[src/rtl/semafor_monitor.sv]
// semafor_monitor: passive safety/timing checker for a pedestrian-crossing light controller
// Ports:
//   clk, rst_n            clock (posedge sampling), asynchronous active-low reset
//   buton                 pedestrian button, 1 = pressed
//   semafor_masini        car light, 1 = green
//   semafor_pietoni       pedestrian light, 1 = green
//   clr_err               synchronous clear of the sticky error flags
//   err_*                 sticky violation flags, err_any = OR of them
//   nr_cereri             served pedestrian requests, wraps
module semafor_monitor #(
  parameter int MIN_VERDE_MASINI  = 3,
  parameter int MIN_VERDE_PIETONI = 2,
  parameter int MIN_ROSU_COMUN    = 1,
  parameter int MAX_ASTEPTARE     = 6,
  parameter int CNT_W             = 8
) (
  input  logic             clk,
  input  logic             rst_n,
  input  logic             buton,
  input  logic             semafor_masini,
  input  logic             semafor_pietoni,
  input  logic             clr_err,
  output logic             err_conflict,
  output logic             err_clearance,
  output logic             err_min_masini,
  output logic             err_min_pietoni,
  output logic             err_timeout,
  output logic             err_spurious,
  output logic             err_any,
  output logic [CNT_W-1:0] nr_cereri
);
  typedef enum logic [2:0] {INIT, PH_M, PH_R, PH_P, PH_C} phase_t;
  phase_t           phase_q, phase_d, ph, last_q, last_d;
  logic             first_q, first_d, cerere_q, cerere_d;
  logic             chg, chk, enter_p, idle, new_req, bad_gap;
  logic [CNT_W-1:0] dwell_q, dwell_d, wait_q, wait_d, nr_q, nr_d;
  // {conflict, clearance, min_masini, min_pietoni, timeout, spurious}
  logic [5:0]       err_q, err_d, err_new;
  always_comb begin
    ph      = semafor_masini ? (semafor_pietoni ? PH_C : PH_M) : (semafor_pietoni ? PH_P : PH_R);
    chg     = phase_q != ph;
    chk     = chg && phase_q != INIT;
    enter_p = chk && ph == PH_P;
    idle    = ph != PH_P;
    new_req = idle && !cerere_q && buton;
    phase_d = ph;
    dwell_d = chg ? CNT_W'(1) : (dwell_q == '1 ? dwell_q : dwell_q + 1'b1);
    last_d  = (ph == PH_M || ph == PH_P) ? ph : last_q;
    // the phase loaded right after reset was only partly observed, so its length is not judged
    first_d = phase_q == INIT ? 1'b1 : (chg ? 1'b0 : first_q);
    cerere_d = enter_p ? 1'b0 : (new_req ? 1'b1 : cerere_q);
    wait_d   = new_req ? '0 : ((idle && cerere_q && wait_q != '1) ? wait_q + 1'b1 : wait_q);
    nr_d     = nr_q + CNT_W'(enter_p && cerere_q);
    bad_gap  = phase_q == PH_R && dwell_q < CNT_W'(MIN_ROSU_COMUN) &&
               ((ph == PH_P && last_q == PH_M) || (ph == PH_M && last_q == PH_P));
    err_new[5] = ph == PH_C;
    err_new[4] = chk && ((phase_q == PH_M && ph == PH_P) || (phase_q == PH_P && ph == PH_M) || bad_gap);
    err_new[3] = chk && !first_q && phase_q == PH_M && dwell_q < CNT_W'(MIN_VERDE_MASINI);
    err_new[2] = chk && !first_q && phase_q == PH_P && dwell_q < CNT_W'(MIN_VERDE_PIETONI);
    // wait passes MAX-1 -> MAX exactly once per request, so this fires once
    err_new[1] = idle && cerere_q && wait_q == CNT_W'(MAX_ASTEPTARE - 1);
    err_new[0] = enter_p && !cerere_q;
    err_d      = (clr_err ? 6'b0 : err_q) | err_new;
  end
  always_ff @(posedge clk or negedge rst_n) begin
    if (!rst_n) begin
      phase_q  <= INIT;
      last_q   <= INIT;
      first_q  <= 1'b0;
      dwell_q  <= '0;
      cerere_q <= 1'b0;
      wait_q   <= '0;
      nr_q     <= '0;
      err_q    <= '0;
    end else begin
      phase_q  <= phase_d;
      last_q   <= last_d;
      first_q  <= first_d;
      dwell_q  <= dwell_d;
      cerere_q <= cerere_d;
      wait_q   <= wait_d;
      nr_q     <= nr_d;
      err_q    <= err_d;
    end
  end
  assign {err_conflict, err_clearance, err_min_masini, err_min_pietoni, err_timeout, err_spurious} = err_q;
  assign err_any   = |err_q;
  assign nr_cereri = nr_q;
endmodule
[config.mk]
export PLATFORM = ihp-sg13g2
export DESIGN_NAME = semafor_monitor
export DESIGN_NICKNAME = d
export VERILOG_FILES = /design/src/rtl/semafor_monitor.sv
export SDC_FILE = /design/constraint.sdc
export NUM_CORES = 1
export LEC_CHECK = 0
export BUFFER_PORTS_ARGS = -buffer_cell sg13g2_buf_2
export CORE_MARGIN = 18
export CORE_UTILIZATION = 59
export CTS_BUF_LIST = sg13g2_buf_8
export CTS_CLUSTER_SIZE = 6
export DETAILED_ROUTE_END_ITERATION = 8
export GPL_TIMING_DRIVEN = 0
export PLACE_DENSITY = 0.91
export SLEW_MARGIN = 20
export SYNTH_ARGS = -nofsm -noshare
export SYNTH_HDL_FRONTEND = slang
export SYNTH_SLANG_ARGS = --single-unit
export TNS_END_PERCENT = 10
[constraint.sdc]
create_clock -name clk -period 1.5 [get_ports clk]
set_clock_uncertainty 0.15 [all_clocks]
set_input_delay 0.15 -clock clk [delete_from_list [all_inputs] [get_ports clk]]
set_output_delay 0.15 -clock clk [all_outputs]
set_load 0.02 [all_outputs]
# After elaboration in Yosys (flattened, before gate mapping)
# Index checks and enable logic that the tools add are counted.
classes:
  n_addsub: 3
  order_cmp: 3
  eq_ne: 14
  muxes: 12
  bitwise_logic: 1
  reduce_logical: 33
op_table:
  columns: ["cell", "count"]
  rows:
  - ["two-way mux 8 bit", 4]
  - ["logical AND 1 bit", 21]
  - ["adder 8 x 1 -> 8 bit (second input constant)", 2]
  - ["less-than comparator 8 x 2 -> 1 bit (second input constant)", 2]
  - ["equality test 3 x 2 -> 1 bit (second input constant)", 4]
  - ["equality test 3 x 1 -> 1 bit (second input constant)", 3]
  - ["adder 8 x 1 -> 8 bit", 1]
  - ["equality test 8 x 3 -> 1 bit (second input constant)", 1]
  - ["equality test 8 bit (second input constant)", 1]
  - ["less-than comparator 8 x 1 -> 1 bit (second input constant)", 1]
  - ["inequality test 8 bit (second input constant)", 1]
  - ["two-way mux 3 bit", 2]
  - ["two-way mux 6 bit", 1]
  - ["bitwise OR 6 bit", 1]
  - ["nonzero test 2 bit", 3]
  - ["OR reduction 6 bit", 1]
  - ["two-way mux 1 bit", 5]
  - ["logical OR 1 bit", 4]
  - ["equality test 3 bit (second input constant)", 1]
  - ["zero test 3 bit", 1]
  - ["inequality test 3 x 2 -> 1 bit (second input constant)", 1]
  - ["inequality test 3 bit", 1]
  - ["nonzero test 3 bit", 1]
  - ["zero test 1 bit", 2]
  - ["inequality test 2 bit (second input constant)", 1]
totals:
  ff_bits: 38
  input_bits: 6
  elab_cells: 74

# Longest topological paths before layout
# Gate-level depths: netlist (run 1).
logic_depth:
  word_depth: 9
  mapped_depth: 5
  mapped_depth_nobuf: 4

# Least setup slack after synthesis (run 1)
# No wires, ideal clock.
synth_path:
  path_type: "input to register"
  start: "input semafor_pietoni"
  end: "register nr_q[7], in the netlist nr_cereri[7]"
  t_arrival_ps: 857
  required_time_ps: 1225
  setup_slack_ps: 369
  cell_stages: 4
  cell_sequence: "nor2b_2 nand4_1 nor4_2 xor2_1"
synth_between:
  elab_chain_len: 7
  word_cells_on_any_way: 9
  cone_classes: "1 x add/sub; 2 x eq/ne; 3 x mux; 3 x reduce/logical"
synth_rtl:
  columns: ["element", "line", "source"]
  rows:
  - ["start, declared", "21", "input logic semafor_pietoni,"]
  - ["two-way mux 1 bit or two-way mux 3 bit (tied branches)", "40", "ph = semafor_masini ? (semafor_pietoni ? PH_C : PH_M) : (semafor_pietoni ? PH_P : PH_R);"]
  - ["two-way mux 3 bit *", "40", null]
  - ["inequality test 3 bit", "41", "chg = phase_q != ph;"]
  - ["logical AND 1 bit", "42", "chk = chg && phase_q != INIT;"]
  - ["logical AND 1 bit *", "43", "enter_p = chk && ph == PH_P;"]
  - ["logical AND 1 bit *", "53", "nr_d = nr_q + CNT_W'(enter_p && cerere_q);"]
  - ["adder 8 x 1 -> 8 bit *", "53", null]
  - ["via nr_d[7]", "36", "logic [CNT_W-1:0] dwell_q, dwell_d, wait_q, wait_d, nr_q, nr_d;"]
  - ["end signal, assigned", "82", "nr_q <= nr_d;"]
  - ["end, declared", "36", null]
# Mark *: on every way through the listed nets, which the timed path passes. The rest lies on a longest branch.
# A chain may end at the register's enable or synchronous reset.

# Final worst setup path (run 1)
layout_path:
  start: "register phase_q[0]"
  end: "register nr_q[6], in the netlist nr_cereri[6]"
layout_between:
  elab_chain_len: 5
  word_cells_on_any_way: 6
  cone_classes: "1 x add/sub; 1 x eq/ne; 4 x reduce/logical"
layout_rtl:
  columns: ["element", "line", "source"]
  rows:
  - ["start, declared", "33", "phase_t phase_q, phase_d, ph, last_q, last_d;"]
  - ["start signal, assigned", "76", "phase_q <= phase_d;"]
  - ["inequality test 3 bit or nonzero test 3 bit (tied branches)", "41, 42", null]
  - ["logical AND 1 bit *", "42", null]
  - ["logical AND 1 bit *", "43", null]
  - ["logical AND 1 bit *", "53", null]
  - ["adder 8 x 1 -> 8 bit *", "53", null]
  - ["via nr_d[6]", "36", null]
# Marked as above.

==> impl_metrics.env, run 1 <==
export IMPL_syn_to_final_growth_pct=14.5
export IMPL_clk_latency_ps=170
export IMPL_rows=19
export IMPL_worst_pin_slew_ps=378
export IMPL_grt_overflow=0
export IMPL_worstPathRequired_ps=1380
export IMPL_rsz0062_at_grt="false"
export IMPL_syn_nets=204
export IMPL_diodes=0
export IMPL_max_slew_margin_pct=84.9
export IMPL_power_density_nw_per_um2=714
export IMPL_drtPass1Iterations=4
export IMPL_hold_path_class="primary input to flip-flop"
export IMPL_synth_seq_area_share_pct=54.5
export IMPL_port_buffers=20
export IMPL_drive_gt1_share_pct=14.6
export IMPL_nets=246
export IMPL_drtIter0Drc=93
export IMPL_synth_seq_cells=38
export IMPL_die_width_um=112
export IMPL_grt_pass1_vias=1543
export IMPL_fill_cells=239
export IMPL_min_from="buton"
export IMPL_fin_area_um2=3910
export IMPL_tritoncts="built"
export IMPL_die_area_um2=12600
export IMPL_register_area_um2=1860
export IMPL_cts_setup_buffers=0
export IMPL_wl_metal3_mm=2.49
export IMPL_grt_pass1_wl_mm=9.47
export IMPL_fin_crit_sh_pct=90.7
export IMPL_r2r_end="nr_cereri[6]"
export IMPL_criticalPathCategory="flip-flop to flip-flop"
export IMPL_worst_hold_path_num_cells=3
export IMPL_holdPathEnd="cerere_q"
export IMPL_numCtsBuffers=9
export IMPL_routabilityCongestion=0.448
export IMPL_start_util_pct=62.8
export IMPL_whs_ps=32.3
export IMPL_clk_path_buf_depth=2
export IMPL_vias=1546
export IMPL_fmax_mhz=735
export IMPL_post_drt_wl_per_cell_um=23.6
export IMPL_well_tap_count=0
export IMPL_critPathMaxFanout=8
export IMPL_multi_input_area_um2=1440
export IMPL_drv_cap=0
export IMPL_fin_crit_ps=1360
export IMPL_dp_hpwl_mm=4.33
export IMPL_synth_cell_type_count=29
export IMPL_status="finished, final reports clean"
export IMPL_clk_pin_slew_ps=30
export IMPL_viasPerCell=6.44
export IMPL_wirelength_mm=5.67
export IMPL_reg2reg_depth=7
export IMPL_antenna_found_initial=0
export IMPL_drv_fanout=0
export IMPL_final_max_slew_viol_count=0
export IMPL_root_buffer="buf_8"
export IMPL_cp_start_kind="flip-flop"
export IMPL_drcViolationCount=0
export IMPL_coreArea_um2=5450
export IMPL_crit_arrival_ps=1240
export IMPL_dpl_cell_area_um2=3670
export IMPL_maxUsedRoutingLayer="Metal4"
export IMPL_yosysWarnings=1
export IMPL_synth_area_um2=3420
export IMPL_grt_max_degree=9
export IMPL_htree_levels=3
export IMPL_wl_metal2_mm=2.95
export IMPL_endpoint_kind="flip-flop"
export IMPL_r2r_start="phase_q[0]"
export IMPL_io_pins=21
export IMPL_hold_violations=0
export IMPL_finalSetupViolations=0
export IMPL_r2r_setup_slack_ps=140
export IMPL_die_height_um=112
export IMPL_avgSynthCellArea_um2=17.3
export IMPL_syn_inst=198
export IMPL_dr_wl_metal4_um=219
export IMPL_leakage_nw=121
export IMPL_ant_nets=0
export IMPL_setup_tns_ps=0
export IMPL_track_usage_pct=6.94
export IMPL_ir_drop_uv=5920
export IMPL_clock_sinks=38
-- sequential cells by signal, summed over array words and instances, names as in the netlist --
name	flops
last_q	3
dwell_q	8
err_q	6
phase_q	3
wait_q	8
nr_cereri	8
first_q	1
cerere_q	1
-- where the power goes --
part | internal [W] | switching [W]
combinational | 0.000179 | 0.000228
sequential | 0.00159 | 0.000104
clock | 0.000443 | 0.000254
total | 0.00221 | 0.000586
-- cell type report --
class                   count  area share, %
plain buffers               4          0.788
flip-flops and latches     38           47.6
repair buffers             31           6.95
multi-input cells         140           36.8
clock buffers               9           5.42
inverters                  16           2.23
clock inverters             2          0.278
-- placed cells by master, fill, tap and decap left out, types with 7 or more instances in the layout --
cell      instances
inv_1            18
nor2_1           19
buf_1            12
dfrbpq_1         38
nand2_1          12
o21ai_1          12
nand4_1           8
nor2b_1           8
buf_8             9
buf_2            22
nand3_1           7
nor3_1           14
a21oi_1          11
-- per-layer routing --
metal	vias to the layer above	global-route usage (%)
Metal1	807	-
Metal2	698	18.4
Metal3	41	10.4
Metal4	0	0
Metal5	-	0
-- worst max path at each step --
stage | startpoint | endpoint | depth (start not counted)
after global routing | phase_q[0] | nr_cereri[6] | 7
after floorplan | semafor_pietoni | nr_cereri[7] | 4
after global placement | semafor_pietoni | dwell_q[2] | 6
after CTS | phase_q[0] | nr_cereri[6] | 7
after detailed placement | semafor_pietoni | dwell_q[2] | 7
final | phase_q[0] | nr_cereri[6] | 7
-- worst max-delay path, stage by stage, from the launching register on --
cell	delay (ps)
dfrbpq_1	170
buf_1	90
buf_2	130
or2_1	110
a21oi_2	80
buf_1	170
nor3_1	180
xnor2_1	140
-- metrics by stage --
| stage | power, W | instances | util, % | setup slack (ps) |
|---|---|---|---|---|
| 3_5_place_dp | 0.00211 | 228 | 67.4 | 50.3 |
| 6_report | 0.00279 | 240 | 71.9 | 140 |
| 2_1_floorplan | 0.00194 | 198 | - | 369 |
| 3_3_place_gp | 0.00208 | 218 | 66.1 | 158 |
| 4_1_cts | 0.00281 | 240 | 71.8 | 99.5 |
| 5_1_grt | 0.00291 | 240 | 71.9 | 45.7 |
-- cells by family (layout without fill, tap and decap cells) --
group,Yosys count,in the layout,synth area share [%]
simple gates,95,95,26.4
flops,38,38,54.5
compound gates,30,30,8.76
buf+inv,20,62,3.45
xor+xnor,10,10,4.25
mux,5,5,2.65
-- Yosys cell counts, drive strengths merged --
| master | count | share of area [%] |
|---|---|---|
| a21o | 2 | 0.74 |
| a21oi | 12 | 3.3 |
| a221oi | 2 | 0.85 |
| a22oi | 2 | 0.63 |
| and2 | 3 | 0.80 |
| and3 | 3 | 1.1 |
| and4 | 4 | 1.7 |
| buf | 4 | 0.90 |
| dfrbpq | 38 | 54 |
| inv | 16 | 2.5 |
| mux2 | 5 | 2.7 |
| nand2 | 12 | 2.5 |
| nand2b | 4 | 1.1 |
| nand3 | 7 | 1.9 |
| nand3b | 3 | 1.1 |
| nand4 | 8 | 2.5 |
| nor2 | 19 | 4.0 |
| nor2b | 9 | 2.5 |
| nor3 | 14 | 3.7 |
| nor4 | 6 | 2.5 |
| o21ai | 12 | 3.2 |
| or2 | 2 | 0.53 |
| or3 | 1 | 0.37 |
| xnor2 | 4 | 1.7 |
| xor2 | 6 | 2.5 |
-- timing repair --
item | 4_1_cts | 5_1_grt
endpoints found under the hold margin | 1 | 0
endpoints found under the setup margin | 0 | 2
hold buffers | 1 | 0
gates resized for setup | 0 | 1
No activity file was read; power rests on OpenSTA's default activity.
==> run 2, diff against run 1 <==
clock period = 1.3 ns   (was 1.5 ns; I/O delays follow)
==> impl_metrics.env, run 2 (synthesis results as in run 1) <==
export IMPL_drtPass1Iterations=4
export IMPL_max_slew_margin_pct=87.7
export IMPL_multi_input_area_um2=1450
export IMPL_nets=247
export IMPL_numCtsBuffers=9
export IMPL_cp_cell_sequence="buf_2 > buf_2 > buf_1 > nor2b_1 > a221oi_1 > nand2b_2 > nor3_1"
export IMPL_diodes=0
export IMPL_fin_crit_ps=1220
export IMPL_post_place_ws_ps=-130
export IMPL_viasPerCell=6.66
export IMPL_coreArea_um2=5450
export IMPL_fin_crit_sh_pct=94.0
export IMPL_ant_nets=0
export IMPL_syn_to_final_growth_pct=16.0
export IMPL_hold_violations=0
export IMPL_worst_pin_slew_ps=310
export IMPL_drv_fanout=0
export IMPL_die_height_um=112
export IMPL_start_util_pct=62.8
export IMPL_fin_area_um2=3960
export IMPL_io_pins=21
export IMPL_r2r_setup_slack_ps=80
export IMPL_final_cell_mix="38 x dfrbpq_1, 22 x buf_2, 19 x nor2_1"
export IMPL_root_buffer="buf_8"
export IMPL_register_area_um2=1860
export IMPL_clk_pin_slew_ps=30
export IMPL_grt_overflow=0
export IMPL_port_buffers=20
export IMPL_drive_gt1_share_pct=16.6
export IMPL_critPathMaxFanout=8
export IMPL_critPathMostFrequentCell="buf_2"
export IMPL_finalSetupViolations=0
export IMPL_power_density_nw_per_um2=818
export IMPL_status="finished, final reports clean"
export IMPL_drcViolationCount=0
export IMPL_finalWorstSetupSlack_ps=78.0
export IMPL_well_tap_count=0
export IMPL_drv_cap=0
export IMPL_clk_latency_ps=170
export IMPL_dpl_cell_area_um2=3670
export IMPL_tritoncts="built"
export IMPL_slowest_delay_ps=210
export IMPL_leakage_nw=119
export IMPL_dp_cells=228
export IMPL_antenna_found_initial=0
export IMPL_rows=19
export IMPL_rsz0062_at_grt="false"
export IMPL_routabilityCongestion=0.448
export IMPL_vias=1604
export IMPL_clk_path_buf_depth=2
export IMPL_drtIter0Drc=122
export IMPL_crit_slowest_cell="nor2b_1"
export IMPL_htree_levels=3
export IMPL_final_common_cell="dfrbpq_1"
export IMPL_ir_drop_uv=6800
export IMPL_grt_pass1_wl_mm=9.49
export IMPL_endpoint_kind="flip-flop"
export IMPL_clock_sinks=38
export IMPL_hold_path_class="primary input to flip-flop"
export IMPL_grt_pass1_vias=1546
export IMPL_criticalPathCategory="primary input to flip-flop"
export IMPL_fmax_mhz=818
export IMPL_die_area_um2=12600
export IMPL_track_usage_pct=6.95
export IMPL_grt_max_degree=9
export IMPL_dp_hpwl_mm=4.33
export IMPL_final_cells=241
export IMPL_wirelength_mm=5.85
export IMPL_die_width_um=112
export IMPL_cp_start_kind="primary input"
export IMPL_final_max_slew_viol_count=0
export IMPL_crit_arrival_ps=1100
export IMPL_fill_cells=232
export IMPL_worstPathRequired_ps=1180
export IMPL_post_drt_wl_per_cell_um=24.3
## run 2: cell count changes in the layout (fill, tap and decap cells not counted), sizes merged
| cell | change |
|---|---|
| buf | +1 |
## run 2: worst max-delay path, delay by kind of cell
| family | cells | cell delay (ps) |
|---|---|---|
| buffers and inverters | 3 | 290 |
| and+or+nand+nor | 3 | 560 |
| AOI/OAI and AO/OA | 1 | 130 |
## run 2: per-layer routing
| layer | track usage, % | part of all wire (%) | vias to the layer above | wire length [um] |
|---|---|---|---|---|
| Metal3 | 10.4 | 43 | 55 | 2530 |
| Metal2 | 18.4 | 52 | 740 | 3030 |
| Metal1 | - | - | 809 | - |
| Metal5 | 0 | 0 | - | 0 |
| Metal4 | 0 | 5.0 | 0 | 294 |
## run 2: layout make-up
type,instances,share of cell area [%]
Timing Repair Buffer,32,7.78
Sequential cell,38,47.0
Buffer,4,0.824
Clock inverter,2,0.275
Clock buffer,9,5.35
Inverter,16,2.20
Multi-Input combinational cell,140,36.6
## run 2: repair_timing
action / 4_1_cts / 5_1_grt
cloned: 0 / 0
setup buffers: 0 / 1
gates resized for setup: 2 / 6
hold buffers: 1 / 0
pin swaps: 0 / 2
hold endpoints to repair: 2 / 0
endpoints found under the setup margin: 11 / 14
## run 2: final timing paths
path	start	end	depth (start not counted)
worst max register to register	phase_q[0]	nr_cereri[7]	7
min in group asynchronous	rst_n	dwell_q[5]	1
worst max-delay path	semafor_pietoni	dwell_q[2]	7
max in group asynchronous	rst_n	err_q[4]	3
worst min register to register	last_q[2]	last_q[2]	1
worst min-delay path	buton	cerere_q	3
## run 2: power breakdown
part / switching (W) / internal [W]
Combinational: 0.000269 / 0.000215
Clock: 0.000295 / 0.000512
Sequential: 0.000122 / 0.00183
Total: 0.000685 / 0.00256
## run 2: stage by stage
step                util, %  setup TNS, ps  hold slack [ps]  total power (W)
finish                 72.8              0             12.7          0.00324
floorplan                 -              0             48.2          0.00223
detailed placement     67.4          -1220              122          0.00243
CTS                    71.9              0             4.59          0.00325
global route           72.8              0             9.57          0.00338
global placement       66.1          -29.9              115          0.00240
==> run 3, diff against run 2 <==
SETUP_SLACK_MARGIN = 0.3   (was not set)
==> impl_metrics.env, run 3 (synthesis results as in run 1) <==
export IMPL_worstPathRequired_ps=1180
export IMPL_die_area_um2=12600
export IMPL_grt_overflow=0
export IMPL_dp_hpwl_mm=4.22
export IMPL_clk_latency_ps=170
export IMPL_drtPass1Iterations=4
export IMPL_final_max_slew_viol_count=0
export IMPL_drv_cap=0
export IMPL_status="finished, final reports clean"
export IMPL_finalWorstSetupSlack_ps=32.2
export IMPL_vias=1762
export IMPL_drtIter0Drc=152
export IMPL_numCtsBuffers=9
export IMPL_hold_violations=0
export IMPL_fin_crit_sh_pct=97.5
export IMPL_final_cell_mix="34 x dfrbpq_1, 25 x buf_2, 23 x inv_1"
export IMPL_slowest_delay_ps=180
export IMPL_crit_slowest_cell="dfrbpq_1"
export IMPL_coreArea_um2=5450
export IMPL_grt_max_degree=9
export IMPL_grt_pass1_vias=1672
export IMPL_tritoncts="built"
export IMPL_ant_nets=0
export IMPL_htree_levels=3
export IMPL_ir_drop_uv=4590
export IMPL_cp_start_kind="flip-flop"
export IMPL_drive_gt1_share_pct=21.2
export IMPL_final_common_cell="dfrbpq_1"
export IMPL_crit_arrival_ps=1150
export IMPL_criticalPathCategory="flip-flop to flip-flop"
export IMPL_critPathMaxFanout=8
export IMPL_antenna_found_initial=0
export IMPL_rsz0062_at_grt="true"
export IMPL_fill_cells=186
export IMPL_syn_to_final_growth_pct=22.1
export IMPL_clk_path_buf_depth=2
export IMPL_clock_sinks=38
export IMPL_post_place_ws_ps=-149
export IMPL_rows=19
export IMPL_wl_metal3_mm=2.72
export IMPL_power_density_nw_per_um2=807
export IMPL_register_area_um2=1870
export IMPL_well_tap_count=0
export IMPL_hold_path_class="primary input to flip-flop"
export IMPL_wl_metal2_mm=3.57
export IMPL_clk_pin_slew_ps=30
export IMPL_start_util_pct=62.8
export IMPL_endpoint_kind="flip-flop"
export IMPL_leakage_nw=118
export IMPL_fin_crit_ps=1270
export IMPL_dr_wl_metal4_um=662
export IMPL_routabilityCongestion=0.465
export IMPL_port_buffers=20
export IMPL_wirelength_mm=6.96
export IMPL_cp_cell_sequence="buf_8 > buf_16 > or2_1 > buf_1 > o21ai_1 > nand2b_1 > buf_8 > nor3_1"
export IMPL_dp_cells=229
export IMPL_io_pins=21
export IMPL_diodes=0
export IMPL_post_drt_wl_per_cell_um=27.3
export IMPL_die_height_um=112
export IMPL_track_usage_pct=7.70
export IMPL_viasPerCell=6.91
export IMPL_drcViolationCount=0
export IMPL_multi_input_area_um2=1470
export IMPL_die_width_um=112
export IMPL_max_slew_margin_pct=90.1
export IMPL_grt_pass1_wl_mm=10.5
export IMPL_root_buffer="buf_8"
export IMPL_drv_fanout=0
export IMPL_critPathMostFrequentCell="buf_8"
export IMPL_fmax_mhz=789
export IMPL_final_cells=255
export IMPL_finalSetupViolations=0
export IMPL_worst_pin_slew_ps=248
export IMPL_nets=256
[run 3: power by group]
group          switching [W]  internal [W]
combinational       0.000297      0.000245
clock               0.000332      0.000524
sequential          0.000135       0.00184
total               0.000763       0.00261
[run 3: metrics by stage]
step / utilization [%] / hold WS (ps) / TNS, ps / instance area (um2) / total power, W
CTS: 75.6 / 4.98 / 0 / 4120 / 0.00333
global placement: 66.2 / 115 / -20.7 / 3600 / 0.00240
floorplan: - / 48.2 / 0 / 3420 / 0.00224
global route: 76.6 / 26.4 / -31.2 / 4170 / 0.00351
finish: 76.6 / 19.3 / 0 / 4170 / 0.00337
detailed placement: 67.6 / 128 / -1080 / 3680 / 0.00244
[run 3: timing repair]
action,in CTS,in global routing
gates resized for setup,13,11
hold buffers,1,0
setup buffers,8,1
endpoints found under the setup margin,32,32
pin swaps,10,5
endpoints found under the hold margin,2,0
[run 3: worst max-delay path: cells and delay by family (launching register included)]
family | cells | cell delay (ps)
AO/OA/AOI/OAI | 1 | 110
buffers and inverters | 4 | 340
AND/OR/NAND/NOR | 3 | 350
flip-flops | 1 | 180
[run 3: cell type report]
class | instances | area share [%]
plain buffers | 4 | 1.52
multi-input cells | 140 | 35.1
repair buffers | 41 | 10.5
flip-flops and latches | 38 | 44.8
clock inverters | 7 | 0.913
inverters | 16 | 2.09
clock buffers | 9 | 5.09
[run 3: worst paths after layout]
check | cells past startpoint | slack, ps | end | start
worst min register to register | 1 | 130 | nr_cereri[5] | nr_cereri[5]
worst max register to register | 8 | 30 | dwell_q[1] | phase_q[0]
min in group asynchronous | 3 | 320 | wait_q[6] | rst_n
worst max-delay path | 8 | 30 | dwell_q[1] | phase_q[0]
max in group asynchronous | 4 | 360 | err_q[1] | rst_n
worst min-delay path | 2 | 20 | phase_q[1] | semafor_masini
[run 3: per-layer routing]
metal	vias up	global-route usage [%]	part of all wire [%]
Metal3	111	10.7	39
Metal1	839	-	-
Metal5	-	0	0
Metal2	812	21.3	51
Metal4	0	0.230	9.5
